[config.mk]
export PLATFORM = ihp-sg13g2
export DESIGN_NAME = spi_mosi_miso_flat
export DESIGN_NICKNAME = d
export VERILOG_FILES = /design/src/rtl/spi_mosi_miso_if.sv /design/src/rtl/spi_mosi_miso.sv /design/src/flat_wrapper.sv
export SDC_FILE = /design/constraint.sdc
export NUM_CORES = 1
export LEC_CHECK = 0
export BUFFER_PORTS_ARGS = -buffer_cell sg13g2_buf_2
export CAP_MARGIN = 20
export CORE_ASPECT_RATIO = 0.75
export CORE_MARGIN = 24
export CORE_UTILIZATION = 56
export CTS_CLUSTER_DIAMETER = 200
export CTS_CLUSTER_SIZE = 5
export DETAILED_ROUTE_END_ITERATION = 8
export GPL_ROUTABILITY_DRIVEN = 0
export PLACE_DENSITY_LB_ADDON = 0.05
export SLEW_MARGIN = 10
export SYNTH_ARGS = -nofsm -noshare
export SYNTH_HDL_FRONTEND = slang
export SYNTH_SLANG_ARGS = --single-unit
[constraint.sdc]
create_clock -name clk -period 1.3 [get_ports clk]
set_clock_uncertainty 0.1 [all_clocks]
set_input_delay 0.195 -clock clk [delete_from_list [all_inputs] [get_ports clk]]
set_output_delay 0.195 -clock clk [all_outputs]
set_load 0.05 [all_outputs]
[src/rtl/spi_mosi_miso_if.sv]
// rtl/spi_mosi_miso_if.sv - word-side handshake and serial lines of spi_mosi_miso
interface spi_mosi_miso_if #(
    parameter int W = 32
);
    logic [W-1:0] mosi_data;
    logic         mosi_ready;
    logic         transmit_ready;
    logic         mosi_out;
    logic         spi_clk;
    logic         miso_in;
    logic [W-1:0] miso_data;
    logic         miso_dv;
    logic         receive_ready;

    modport slave (
        input  mosi_data, mosi_ready, miso_in,
        output transmit_ready, receive_ready, mosi_out, spi_clk, miso_data, miso_dv
    );

    modport master (
        output mosi_data, mosi_ready, miso_in,
        input  transmit_ready, receive_ready, mosi_out, spi_clk, miso_data, miso_dv
    );
endinterface

[src/rtl/spi_mosi_miso.sv]
// rtl/spi_mosi_miso.sv - full-duplex SPI word shifter, mode 0, MSB first; SPI_LOOPBACK_EN feeds mosi_out back into the receiver
module spi_mosi_miso #(
    parameter int W    = 32,
    parameter int HALF = 1
) (
    input  logic            clk,
    input  logic            rst,
    spi_mosi_miso_if.slave  bus
);
    localparam int HW = (HALF > 1) ? $clog2(HALF) : 1;
    localparam int BW = $clog2(W);

    typedef enum logic {IDLE = 1'b0, BUSY = 1'b1} state_t;

    state_t        state_q, state_d;
    logic [W-1:0]  tx_q, rx_q, miso_data_q;
    logic [HW-1:0] hcnt_q;
    logic [BW-1:0] bcnt_q;
    logic          spi_clk_q, mosi_out_q, miso_dv_q;
    logic          accept, half_done, rise, fall, last, sample;

    assign accept    = (state_q == IDLE) && bus.mosi_ready;
    assign half_done = (state_q == BUSY) && (hcnt_q == HW'(HALF - 1));
    assign rise      = half_done && !spi_clk_q;
    assign fall      = half_done && spi_clk_q;
    assign last      = fall && (bcnt_q == BW'(W - 1));

`ifdef SPI_LOOPBACK_EN
    assign sample = mosi_out_q;
`else
    assign sample = bus.miso_in;
`endif

    always_ff @(posedge clk or negedge rst) begin
        if (!rst) state_q <= IDLE;
        else      state_q <= state_d;
    end

    always_comb begin
        state_d = state_q;
        case (state_q)
            IDLE:    if (accept) state_d = BUSY;
            BUSY:    if (last)   state_d = IDLE;
            default: state_d = IDLE;
        endcase
    end

    always_comb begin
        bus.transmit_ready = (state_q == IDLE);
        bus.receive_ready  = (state_q == IDLE);
        bus.spi_clk        = spi_clk_q;
        bus.mosi_out       = mosi_out_q;
        bus.miso_data      = miso_data_q;
        bus.miso_dv        = miso_dv_q;
    end

    // spi_clk toggles every HALF cycles; odd toggles are rising (sample), even are falling (shift out)
    always_ff @(posedge clk or negedge rst) begin
        if (!rst) begin
            tx_q        <= '0;
            rx_q        <= '0;
            miso_data_q <= '0;
            hcnt_q      <= '0;
            bcnt_q      <= '0;
            spi_clk_q   <= 1'b0;
            mosi_out_q  <= 1'b0;
            miso_dv_q   <= 1'b0;
        end else begin
            miso_dv_q <= 1'b0;
            if (accept) begin
                tx_q       <= bus.mosi_data;
                mosi_out_q <= bus.mosi_data[W-1];
                rx_q       <= '0;
                hcnt_q     <= '0;
                bcnt_q     <= '0;
                spi_clk_q  <= 1'b0;
            end else if (state_q == BUSY) begin
                if (half_done) begin
                    hcnt_q    <= '0;
                    spi_clk_q <= ~spi_clk_q;
                end else begin
                    hcnt_q <= hcnt_q + 1'b1;
                end
                if (rise) rx_q <= {rx_q[W-2:0], sample};
                if (fall) begin
                    if (last) begin
                        miso_data_q <= rx_q;
                        miso_dv_q   <= 1'b1;
                    end else begin
                        tx_q       <= tx_q << 1;
                        mosi_out_q <= tx_q[W-2];
                        bcnt_q     <= bcnt_q + 1'b1;
                    end
                end
            end
        end
    end
endmodule

[src/flat_wrapper.sv]
// flat-port wrapper written by rule: the top's interface ports become plain ports
module spi_mosi_miso_flat 
#(
    parameter int W    = 32,
    parameter int HALF = 1
)
  (clk, rst, bus_mosi_data, bus_mosi_ready, bus_miso_in, bus_transmit_ready, bus_receive_ready, bus_mosi_out, bus_spi_clk, bus_miso_data, bus_miso_dv);
  spi_mosi_miso_if #(.W(W)) bus_i ();
  input  logic clk;
  input  logic rst;
  input wire logic [$bits(bus_i.mosi_data)-1:0] bus_mosi_data;
  input wire logic [$bits(bus_i.mosi_ready)-1:0] bus_mosi_ready;
  input wire logic [$bits(bus_i.miso_in)-1:0] bus_miso_in;
  output wire logic [$bits(bus_i.transmit_ready)-1:0] bus_transmit_ready;
  output wire logic [$bits(bus_i.receive_ready)-1:0] bus_receive_ready;
  output wire logic [$bits(bus_i.mosi_out)-1:0] bus_mosi_out;
  output wire logic [$bits(bus_i.spi_clk)-1:0] bus_spi_clk;
  output wire logic [$bits(bus_i.miso_data)-1:0] bus_miso_data;
  output wire logic [$bits(bus_i.miso_dv)-1:0] bus_miso_dv;
  assign bus_i.mosi_data = bus_mosi_data;
  assign bus_i.mosi_ready = bus_mosi_ready;
  assign bus_i.miso_in = bus_miso_in;
  assign bus_transmit_ready = bus_i.transmit_ready;
  assign bus_receive_ready = bus_i.receive_ready;
  assign bus_mosi_out = bus_i.mosi_out;
  assign bus_spi_clk = bus_i.spi_clk;
  assign bus_miso_data = bus_i.miso_data;
  assign bus_miso_dv = bus_i.miso_dv;
  spi_mosi_miso #(.W(W), .HALF(HALF)) u_core (.clk(clk), .rst(rst), .bus(bus_i));
endmodule
==> results.py, run 1 <==
metrics = {
    "run_status": {
        "status": "finished, violations left",
        "violations": "max-fanout violations",
    },
    "synth": {
        "synthCells": 395,
        "synth-xor-area-share": 0.005388,
        "synth.avg_cell_area_um2": 20.46,
        "syn-num-nets": 431,
        "yosys.area_share.simple": 0.1435,
        "yosysUniqueCellTypes": 27,
        "ys_ff_latch": 105,
        "ys_seq_area_frac": 0.6365,
        "yosysWarningCount": 1,
        "synth_comb_area_leader": "simple AND/OR/NAND/NOR gates",
        "synth-compound-area-share": 0.09189,
        "syn_area_mm2": 0.008083,
        "synth.area.mux_share": 0.07319,
    },
    "routing": {
        "drtPass1Iterations": 4,
        "wl_per_cell_um": 26.86,
        "wl_metal2_um": 7679,
        "drtIter0Drc": 176,
        "vias": 3368,
        "via_per_inst": 6.135,
        "ant_nets": 0,
        "drc_errors": 0,
        "routed_wl_um": 14750,
        "dr_wl_metal4_um": 274,
        "wl_metal3_um": 6792,
    },
    "cts": {
        "cts.sinks": 105,
        "cts_made_buffers": 17,
        "clockBufferDepth": 2,
        "clk_latency_ps": 290,
        "cts_root_buf": "buf_8",
        "cts_tree": "done",
        "h-tree-depth": 4,
        "clkTransAtPathRegs_ps": 30,
    },
    "global_route": {
        "grt_max_degree": 17,
        "grt_use_metal2": 0.1701,
        "first_global_vias": 3603,
        "top_usage_layer": "Metal2",
        "grtUsagemetal4": 0.001234,
        "grt_antenna_before_repair": 0,
        "grt_use_total": 0.07180,
        "grt_pass1_wl_um": 23620,
        "gr-total-overflow": 0,
        "grtUsagemetal3": 0.1204,
    },
    "layout": {
        "syn2layout_area_growth_pct": 24.71,
        "drive_gt1_frac": 0.2095,
        "final_common_cell": "dfrbpq_1",
        "most-common-layout-cells": "105 x dfrbpq_1, 96 x nand2_1, 76 x buf_2, 61 x buf_1",
        "fin_nets": 580,
        "antenna_cells": 0,
    },
    "pwr": {
        "p_int_mw": 8.969,
        "pwr-share-seq": 0.531,
        "clockPowerShare": 0.229,
        "switching_share": 0.2577,
        "cellPowerDensity_mw_per_mm2": 1199,
        "p_leak_nw": 299.2,
        "p_sw_mw": 3.114,
        "combPwrFrac": 0.240,
        "ir_drop_mv": 17.88,
    },
    "sta": {
        "drv_fanout": 1,
        "worst_slew_pin_slew_ps": 238.9,
        "fin_crit_sh": 0.9532,
        "final_hold_viol_count": 0,
        "holdWs_ps": 11.79,
        "slew_viol_final": 0,
        "setup_viol": 0,
        "fin_crit_ps": 1239,
        "fin_setup_tns_ps": 0,
        "max_slew_margin": 0.9047,
        "fmax_mhz": 807.0,
        "rsz0062_at_grt": "no",
    },
    "flow_run": {
        "maxCapViolCount": 0,
    },
    "floorplan": {
        "ioPinCount": 73,
        "core_area_mm2": 0.01363,
        "start_util": 0.5929,
        "die_x_um": 186.7,
        "die_h_um": 152.0,
        "tapCellCount": 0,
        "num_rows": 26,
        "die_area_mm2": 0.02839,
    },
    "setup_path": {
        "cp-end-kind": "flop",
        "critical_path_class": "flop to flop",
        "slowest_delay_ps": 210,
        "cp_slowest_cell": "dfrbpq_1",
        "worstPathArrival_ps": 1310,
        "worstPathRequired_ps": 1370,
        "path_cells": "and3_2 -> and2_1 -> nor2b_2 -> buf_8 -> buf_1 -> mux2_1",
        "cp-start-kind": "flop",
        "cp_max_fo": 8,
    },
    "placed_design": {
        "dp_hpwl_um": 10930,
        "portBuffers": 72,
    },
    "worst_hold_path": {
        "min_path_type": "input pin to flop",
    },
}
==> flip-flops by register name, indices dropped and copies added, names as in the netlist <==
register,count
u_core.hcnt_q,1
u_core.tx_q,31
u_core.bus.mosi_out,1
u_core.bus.miso_data,32
u_core.bus.miso_dv,1
u_core.rx_q,32
u_core.bcnt_q,5
u_core.bus.spi_clk,1
u_core.state_q,1
==> worst paths after layout <==
kind | from | endpoint | slack, ps | cells after the start
min in group asynchronous | rst | u_core.rx_q[18]$_DFFE_PN0P_ | 110 | 2
worst max register to register | u_core.bcnt_q[0]$_DFFE_PN0P_ | u_core.bus.miso_data[19]$_DFFE_PN0P_ | 60 | 6
max in group asynchronous | rst | u_core.tx_q[18]$_DFFE_PN0P_ | 690 | 3
worst min register to register | u_core.tx_q[4]$_DFFE_PN0P_ | u_core.tx_q[4]$_DFFE_PN0P_ | 190 | 2
worst min-delay path | bus_mosi_data[26] | u_core.tx_q[26]$_DFFE_PN0P_ | 10 | 3
worst max-delay path | u_core.bcnt_q[0]$_DFFE_PN0P_ | u_core.bus.miso_data[19]$_DFFE_PN0P_ | 60 | 6
==> cells by family (layout without fill, tap and decap cells) <==
group                  count (synthesis)  after routing
AO/OA/AOI/OAI                         73             73
XOR/XNOR                               3              3
buffers and inverters                 36            190
flip-flops                           105            105
multiplexers                          32             32
AND/OR/NAND/NOR                      146            146
==> metrics by stage <==
step                      instance area [µm²]  power (mW)    util  setup WS (ps)  cells
after global routing                    10080       12.62  0.7394          3.997    549
after detailed placement                 9081       9.305  0.6661          11.15    512
final                                   10080       12.08  0.7394          60.87    549
after floorplan                          8083       8.336       -          82.40    395
after global placement                   9081       9.220  0.6661          67.09    512
after CTS                               10060       12.14  0.7381          46.34    548
==> layer usage <==
layer,vias to the layer above,share of wire
Metal3,50,0.46
Metal5,-,0
Metal2,1563,0.52
Metal4,0,0.019
Metal1,1755,-
==> cells in the mapped netlist, drive strengths merged <==
cell    count  area share
dfrbpq    105        0.64
xnor2       2      0.0036
nand2b      1      0.0011
and3        1      0.0016
nand2      96       0.086
nor2b       6      0.0076
mux2       32       0.073
a21oi      34       0.039
a21o        3      0.0047
nand3b      1      0.0016
buf        31       0.046
xor2        1      0.0018
nand3      33       0.037
nor2        4      0.0036
nand4       1      0.0013
a22oi      33       0.044
o21ai       2      0.0022
inv         5      0.0034
and2        3      0.0034
a221oi      1      0.0018
==> final cells by class <==
class / count / area [µm²]
repair buffers: 161 / 1584
multi-input cells: 254 / 2538
inverters: 5 / 27.22
flip-flops and latches: 105 / 5144
clock inverters: 7 / 38.10
clock buffers: 17 / 749.3
fillers: 584 / 3553
==> what timing repair did <==
item,4_1_cts,5_1_grt
pin swaps,1,0
setup buffers,1,0
resized for setup,0,1
hold buffers,11,1
endpoints found under the setup margin,2,1
gates cloned,0,0
endpoints found under the hold margin,11,1
==> power by group through the flow <==
stage | logic [mW] | clock network, mW | registers, mW
floorplan | 1.41 | 0 | 6.93
global placement | 2.78 | 0 | 6.44
detailed placement | 2.84 | 0 | 6.47
CTS | 2.92 | 2.80 | 6.43
global route | 3.20 | 2.90 | 6.52
finish | 2.90 | 2.76 | 6.42
==> critical path, delay by kind of cell (launching register included) <==
| family | cells | cell delay [ps] |
|---|---|---|
| buf+inv | 2 | 230 |
| simple gates | 3 | 420 |
| mux | 1 | 180 |
| flops | 1 | 210 |
Note: power is estimated with default switching activity, not from simulation.
==> run 2, diff against run 1 <==
- ABC_AREA: default -> 1
- CELL_PAD_IN_SITES_DETAIL_PLACEMENT: default -> 1
- CELL_PAD_IN_SITES_GLOBAL_PLACEMENT: default -> 2
- CORE_UTILIZATION: 56 -> 38
==> results.py, run 2 <==
metrics = {
    "layout": {
        "antenna_cells": 0,
        "final_common_cell": "nand2_1",
        "fin_nets": 718,
        "seq_area_mm2": 0.005144,
        "fin_util": 0.4709,
        "most-common-layout-cells": "115 x nand2_1, 105 x dfrbpq_1, 101 x buf_2, 95 x o21ai_1, 78 x inv_1",
        "fillers": 1531,
        "syn2layout_area_growth_pct": 20.48,
        "final_cell_count_no_fill": 687,
        "drive_gt1_frac": 0.2475,
        "multi_input_area_mm2": 0.002821,
    },
    "routing": {
        "via_per_inst": 5.659,
        "ant_nets": 0,
        "drc_errors": 0,
        "wl_per_cell_um": 25.49,
        "drtPass1Iterations": 7,
        "vias": 3888,
        "drtIter0Drc": 149,
        "routed_wl_um": 17510,
    },
    "setup_path": {
        "worst_r2r_path_depth": 9,
        "cp_common_cell": "inv_4",
        "cpLargestDelayFamily": "buffers and inverters",
        "worst-path-stages": 9,
        "cp_slowest_cell": "dfrbpq_1",
        "r2r-start": "u_core.state_q$_DFF_PN0_",
        "cp-start-kind": "flop",
        "worstPathRequired_ps": 1380,
        "endpoint": "u_core.tx_q[12]$_DFFE_PN0P_",
        "cp_max_fo": 6,
        "cp-end-kind": "flop",
        "slowest_delay_ps": 200,
        "reg2reg_slack_ps": 110,
        "crit_start": "u_core.state_q$_DFF_PN0_",
        "critical_path_class": "flop to flop",
        "worstPathArrival_ps": 1270,
        "crit_buf_inv": 5,
        "timing.rr.end": "u_core.tx_q[12]$_DFFE_PN0P_",
        "path_cells": "inv_2 -> nand2_2 -> inv_4 -> nor2_2 -> inv_4 -> buf_1 -> buf_2 -> nand3_1 -> nand2_1",
    },
    "sta": {
        "slew_viol_final": 0,
        "setup_ws_ps": 111.6,
        "holdWs_ps": 54.93,
        "fmax_mhz": 841.5,
        "drv_fanout": 1,
        "worst_slew_pin_slew_ps": 257.8,
        "rsz0062_at_grt": "yes",
        "final_hold_viol_count": 0,
        "fin_crit_ps": 1188,
        "fin_crit_sh": 0.9141,
        "setup_viol": 0,
        "max_slew_margin": 0.8972,
    },
    "synth": {
        "ys_ff_latch": 105,
        "synth_ff_type": "dfrbpq_1",
        "synth-compound-area-share": 0.1015,
        "synth_top_cell_by_area": "dfrbpq_1",
        "synth.area.mux_share": 0,
        "yosys.area_share.simple": 0.2169,
        "syn_area_mm2": 0.008849,
        "synth.most_common_cell": "nand2_1",
        "yosys-top-cells-area": "dfrbpq_1 58%, o21ai_1 9.7%, nand2_1 9.5%, nand3_1 7.0%, inv_1 4.4%",
        "ys_seq_area_frac": 0.5813,
        "synth_comb_area_leader": "simple AND/OR/NAND/NOR gates",
        "yosysUniqueCellTypes": 19,
        "yosys-top-cells-count": "116 x nand2_1, 105 x dfrbpq_1, 95 x o21ai_1",
        "synth_top_area_frac": 0.5813,
        "synth.avg_cell_area_um2": 16.30,
        "synth-xor-area-share": 0,
        "synthCells": 543,
        "syn-num-nets": 579,
        "yosysWarningCount": 1,
    },
    "pwr": {
        "combPwrFrac": 0.216,
        "switching_share": 0.2556,
        "cellPowerDensity_mw_per_mm2": 1051,
        "ir_drop_mv": 22.11,
        "p_sw_mw": 2.863,
        "clockPowerShare": 0.251,
        "total_power_mw": 11.20,
        "p_int_mw": 8.337,
        "p_leak_nw": 754.6,
        "pwr-share-seq": 0.533,
    },
    "cts": {
        "cts_tree": "done",
        "postCtsSetupBuffers": 0,
        "clockBufferDepth": 2,
        "cts_made_buffers": 17,
        "cts.sinks": 105,
        "clk_latency_ps": 300,
        "h-tree-depth": 4,
        "clkTransAtPathRegs_ps": 30,
        "cts_root_buf": "buf_8",
    },
    "floorplan": {
        "core_area_mm2": 0.02264,
        "num_rows": 34,
        "tapCellCount": 0,
        "start_util": 0.3908,
        "die_area_mm2": 0.04039,
        "ioPinCount": 73,
        "die_x_um": 224.2,
        "die_h_um": 180.2,
    },
    "global_route": {
        "grt_max_degree": 17,
        "first_global_vias": 4395,
        "grt_antenna_before_repair": 0,
        "grt_use_total": 0.05922,
        "grt_pass1_wl_um": 28200,
        "gr-total-overflow": 0,
    },
    "placed_design": {
        "portBuffers": 72,
        "dp_worst_setup_slack_ps": 45.56,
        "dp_cells": 660,
        "dp_hpwl_um": 13430,
    },
    "flow_run": {
        "maxCapViolCount": 0,
    },
    "run_status": {
        "status": "finished, violations left",
        "violations": "max-fanout violations",
    },
    "worst_hold_path": {
        "min_path_type": "input pin to async pin",
    },
}
## run 2: changes by cell type in the layout (fill, tap and decap cells not counted), moves of 26 or more
cell / delta
o21ai_1: +93
inv_1: +66
nand3_1: +35
nand2_2: +34
a22oi_1: -33
a21oi_1: -29
mux2_1: -26
## run 2: area by class of cell
| class | count | share of cell area |
|---|---|---|
| Multi-Input combinational cell | 327 | 0.2646 |
| Timing Repair Buffer | 156 | 0.1394 |
| Inverter | 75 | 0.03965 |
| Clock inverter | 7 | 0.003574 |
| Clock buffer | 17 | 0.07029 |
| Sequential cell | 105 | 0.4825 |
## run 2: power by group through the flow
stage	clock [mW]	combinational, mW	sequential [mW]
3_5_place_dp	0	2.44	6.02
3_3_place_gp	0	2.40	6.00
5_1_grt	2.99	2.75	6.03
4_1_cts	2.87	2.47	5.98
6_report	2.81	2.42	5.97
2_1_floorplan	0	1.56	6.24
## run 2: cell families (layout without fill, tap and decap cells)
group                  count (synthesis)  count (layout)
DFF                                  105             105
and+or+nand+nor                      228             228
AOI/OAI and AO/OA                     99              99
buffers and inverters                111             255
## run 2: worst min path at each step
stage,endpoint,slack (ps),cells after the start
final,u_core.bus.miso_data[25]$_DFFE_PN0P_,50,1
after floorplan,u_core.hcnt_q$_DFFE_PN0P_,150,2
after CTS,u_core.bus.miso_data[25]$_DFFE_PN0P_,50,1
after global placement,u_core.hcnt_q$_DFFE_PN0P_,160,2
after detailed placement,u_core.hcnt_q$_DFFE_PN0P_,170,2
after global routing,u_core.bus.miso_data[26]$_DFFE_PN0P_,50,1
## run 2: stage by stage
stage | TNS [ps] | cell area, µm²
floorplan | 0 | 8849
global placement | 0 | 9801
detailed placement | 0 | 9801
CTS | 0 | 10640
global route | -18.93 | 10660
finish | 0 | 10660
## run 2: per-layer routing
| metal | vias up | global-route usage | routed length, µm |
|---|---|---|---|
| Metal2 | 1770 | 0.1399 | 9262 |
| Metal1 | 2103 | - | - |
| Metal5 | - | 0 | 0 |
| Metal4 | 0 | 0 | 128 |
| Metal3 | 15 | 0.1009 | 8123 |
## run 2: timing repair
action | CTS | global route
endpoints found under the hold margin | 4 | 0
gates resized for setup | 0 | 8
setup endpoints to repair | 0 | 37
hold buffers | 3 | 0
==> run 3, diff against run 2 <==
- CORE_UTILIZATION: 38 -> 34
- REMOVE_ABC_BUFFERS: default -> 1
- clock period: 1.3 -> 1.05 ns (I/O delays scaled with it)
==> results.py, run 3 (same netlist as run 2, synthesis figures left out) <==
metrics = {
    "floorplan": {
        "num_rows": 36,
        "die_h_um": 187.7,
        "core_area_mm2": 0.02534,
        "die_x_um": 234.3,
        "tapCellCount": 0,
        "ioPinCount": 73,
        "start_util": 0.3492,
        "die_area_mm2": 0.04398,
    },
    "setup_path": {
        "worstPathRequired_ps": 1110,
        "cp-start-kind": "flop",
        "timing.rr.end": "u_core.bus.miso_data[25]$_DFFE_PN0P_",
        "cp-end-kind": "flop",
        "worstPathArrival_ps": 1190,
        "crit_start": "u_core.bus.spi_clk$_DFFE_PN0P_",
        "worst_r2r_path_depth": 7,
        "critical_path_class": "flop to flop",
        "reg2reg_slack_ps": -80,
        "r2r-start": "u_core.bus.spi_clk$_DFFE_PN0P_",
        "cp_max_fo": 8,
    },
    "worst_hold_path": {
        "hold_start": "bus_mosi_data[4]",
        "worstHoldEndpoint": "u_core.tx_q[4]$_DFFE_PN0P_",
        "min_path_type": "input pin to flop",
        "hold_path_depth": 5,
    },
    "global_route": {
        "grt_pass1_wl_um": 29840,
        "grt_antenna_before_repair": 0,
        "first_global_vias": 4586,
        "gr-total-overflow": 0,
        "grt_max_degree": 17,
        "grt_use_total": 0.05793,
    },
    "placed_design": {
        "dp_hpwl_um": 14250,
        "dp_worst_setup_slack_ps": -93.23,
        "portBuffers": 72,
        "dp_cells": 702,
    },
    "sta": {
        "fin_crit_ps": 1131,
        "setup_viol": 96,
        "holdWs_ps": 32.10,
        "worst_slew_pin_slew_ps": 200.5,
        "fmax_mhz": 884.0,
        "fin_crit_sh": 1.077,
        "max_slew_margin": 0.9200,
        "drv_fanout": 1,
        "final_hold_viol_count": 0,
        "slew_viol_final": 0,
        "rsz0062_at_grt": "yes",
        "setup_ws_ps": -81.18,
    },
    "cts": {
        "h-tree-depth": 4,
        "clockBufferDepth": 2,
        "cts_made_buffers": 17,
        "cts_root_buf": "buf_8",
        "cts.sinks": 105,
        "clk_latency_ps": 300,
        "cts_tree": "done",
        "clkTransAtPathRegs_ps": 30,
    },
    "layout": {
        "most-common-layout-cells": "104 x dfrbpq_1, 95 x o21ai_1, 93 x buf_2, 85 x nand2_1, 76 x inv_1",
        "fin_nets": 771,
        "final_common_cell": "dfrbpq_1",
        "antenna_cells": 0,
        "syn2layout_area_growth_pct": 33.87,
        "final_cell_count_no_fill": 740,
        "drive_gt1_frac": 0.3216,
    },
    "routing": {
        "drtIter0Drc": 167,
        "routed_wl_um": 18770,
        "vias": 4075,
        "wl_per_cell_um": 25.37,
        "drc_errors": 0,
        "via_per_inst": 5.507,
        "drtPass1Iterations": 4,
        "ant_nets": 0,
    },
    "pwr": {
        "cellPowerDensity_mw_per_mm2": 1279,
        "p_leak_nw": 864.5,
        "ir_drop_mv": 21.68,
    },
    "flow_run": {
        "maxCapViolCount": 0,
    },
    "run_status": {
        "violations": "max-fanout violations, negative setup slack",
        "status": "finished, violations left",
    },
}
==> run 3: changes by cell type in the layout (fill, tap and decap cells not counted), sizes merged <==
cell,delta
buf,+53
==> run 3: per-layer routing <==
layer / routed length [µm] / part of all wire / global-route usage / up-vias
Metal5: 0 / 0 / 0 / -
Metal4: 80 / 0.0043 / 0 / 0
Metal3: 8538 / 0.45 / 0.1000 / 16
Metal2: 10160 / 0.54 / 0.1349 / 1846
Metal1: - / - / - / 2213
==> run 3: worst max path at each step <==
stage / end / slack, ps / cells past startpoint
2_1_floorplan: u_core.bcnt_q[3]$_DFFE_PN0P_ / -2080 / 6
3_3_place_gp: u_core.tx_q[25]$_DFFE_PN0P_ / -70 / 7
3_5_place_dp: u_core.bus.miso_data[25]$_DFFE_PN0P_ / -90 / 7
4_1_cts: u_core.bcnt_q[0]$_DFFE_PN0P_ / -70 / 8
5_1_grt: u_core.bus.miso_data[19]$_DFFE_PN0P_ / -160 / 8
6_report: u_core.bus.miso_data[25]$_DFFE_PN0P_ / -80 / 7
==> run 3: power by group <==
group | switching (mW) | total (mW) | internal (mW)
clock network | 1.18 | 3.48 | 2.30
registers | 0.391 | 7.39 | 7.00
logic | 2.28 | 4.28 | 2.00
total | 3.85 | 15.2 | 11.3
==> run 3: stage by stage <==
step	total power, mW	utilization	setup TNS (ps)	instance area (µm²)
3_5_place_dp	11.02	0.4104	-5269	10400
5_1_grt	15.90	0.4674	-11760	11850
6_report	15.15	0.4674	-5045	11850
2_1_floorplan	9.211	-	-156910	8384
4_1_cts	14.72	0.4483	-2372	11360
3_3_place_gp	10.91	0.4104	-2359	10400
==> run 3: critical path, cell delays in order, from the launching register on <==
cell	delay, ps
dfrbpq_1	190
nand3_1	100
nor2b_1	120
nand2_2	80
buf_8	90
buf_4	110
buf_8	100
o21ai_1	100
==> run 3: final cells by class <==
| type | instances | area [µm²] |
|---|---|---|
| fillers | 1729 | 13500 |
| flip-flops and latches | 105 | 5146 |
| multi-input cells | 327 | 2941 |
| repair buffers | 209 | 2546 |
| clock buffers | 17 | 749.3 |
| inverters | 75 | 426.4 |
| clock inverters | 7 | 38.10 |
==> run 3: repair_timing <==
| item | 4_1_cts | 5_1_grt |
|---|---|---|
| resized for setup | 19 | 69 |
| hold buffers | 3 | 0 |
| setup endpoints to repair | 99 | 104 |
| hold endpoints to repair | 3 | 0 |
| pin swaps | 8 | 10 |
| setup buffers | 3 | 8 |
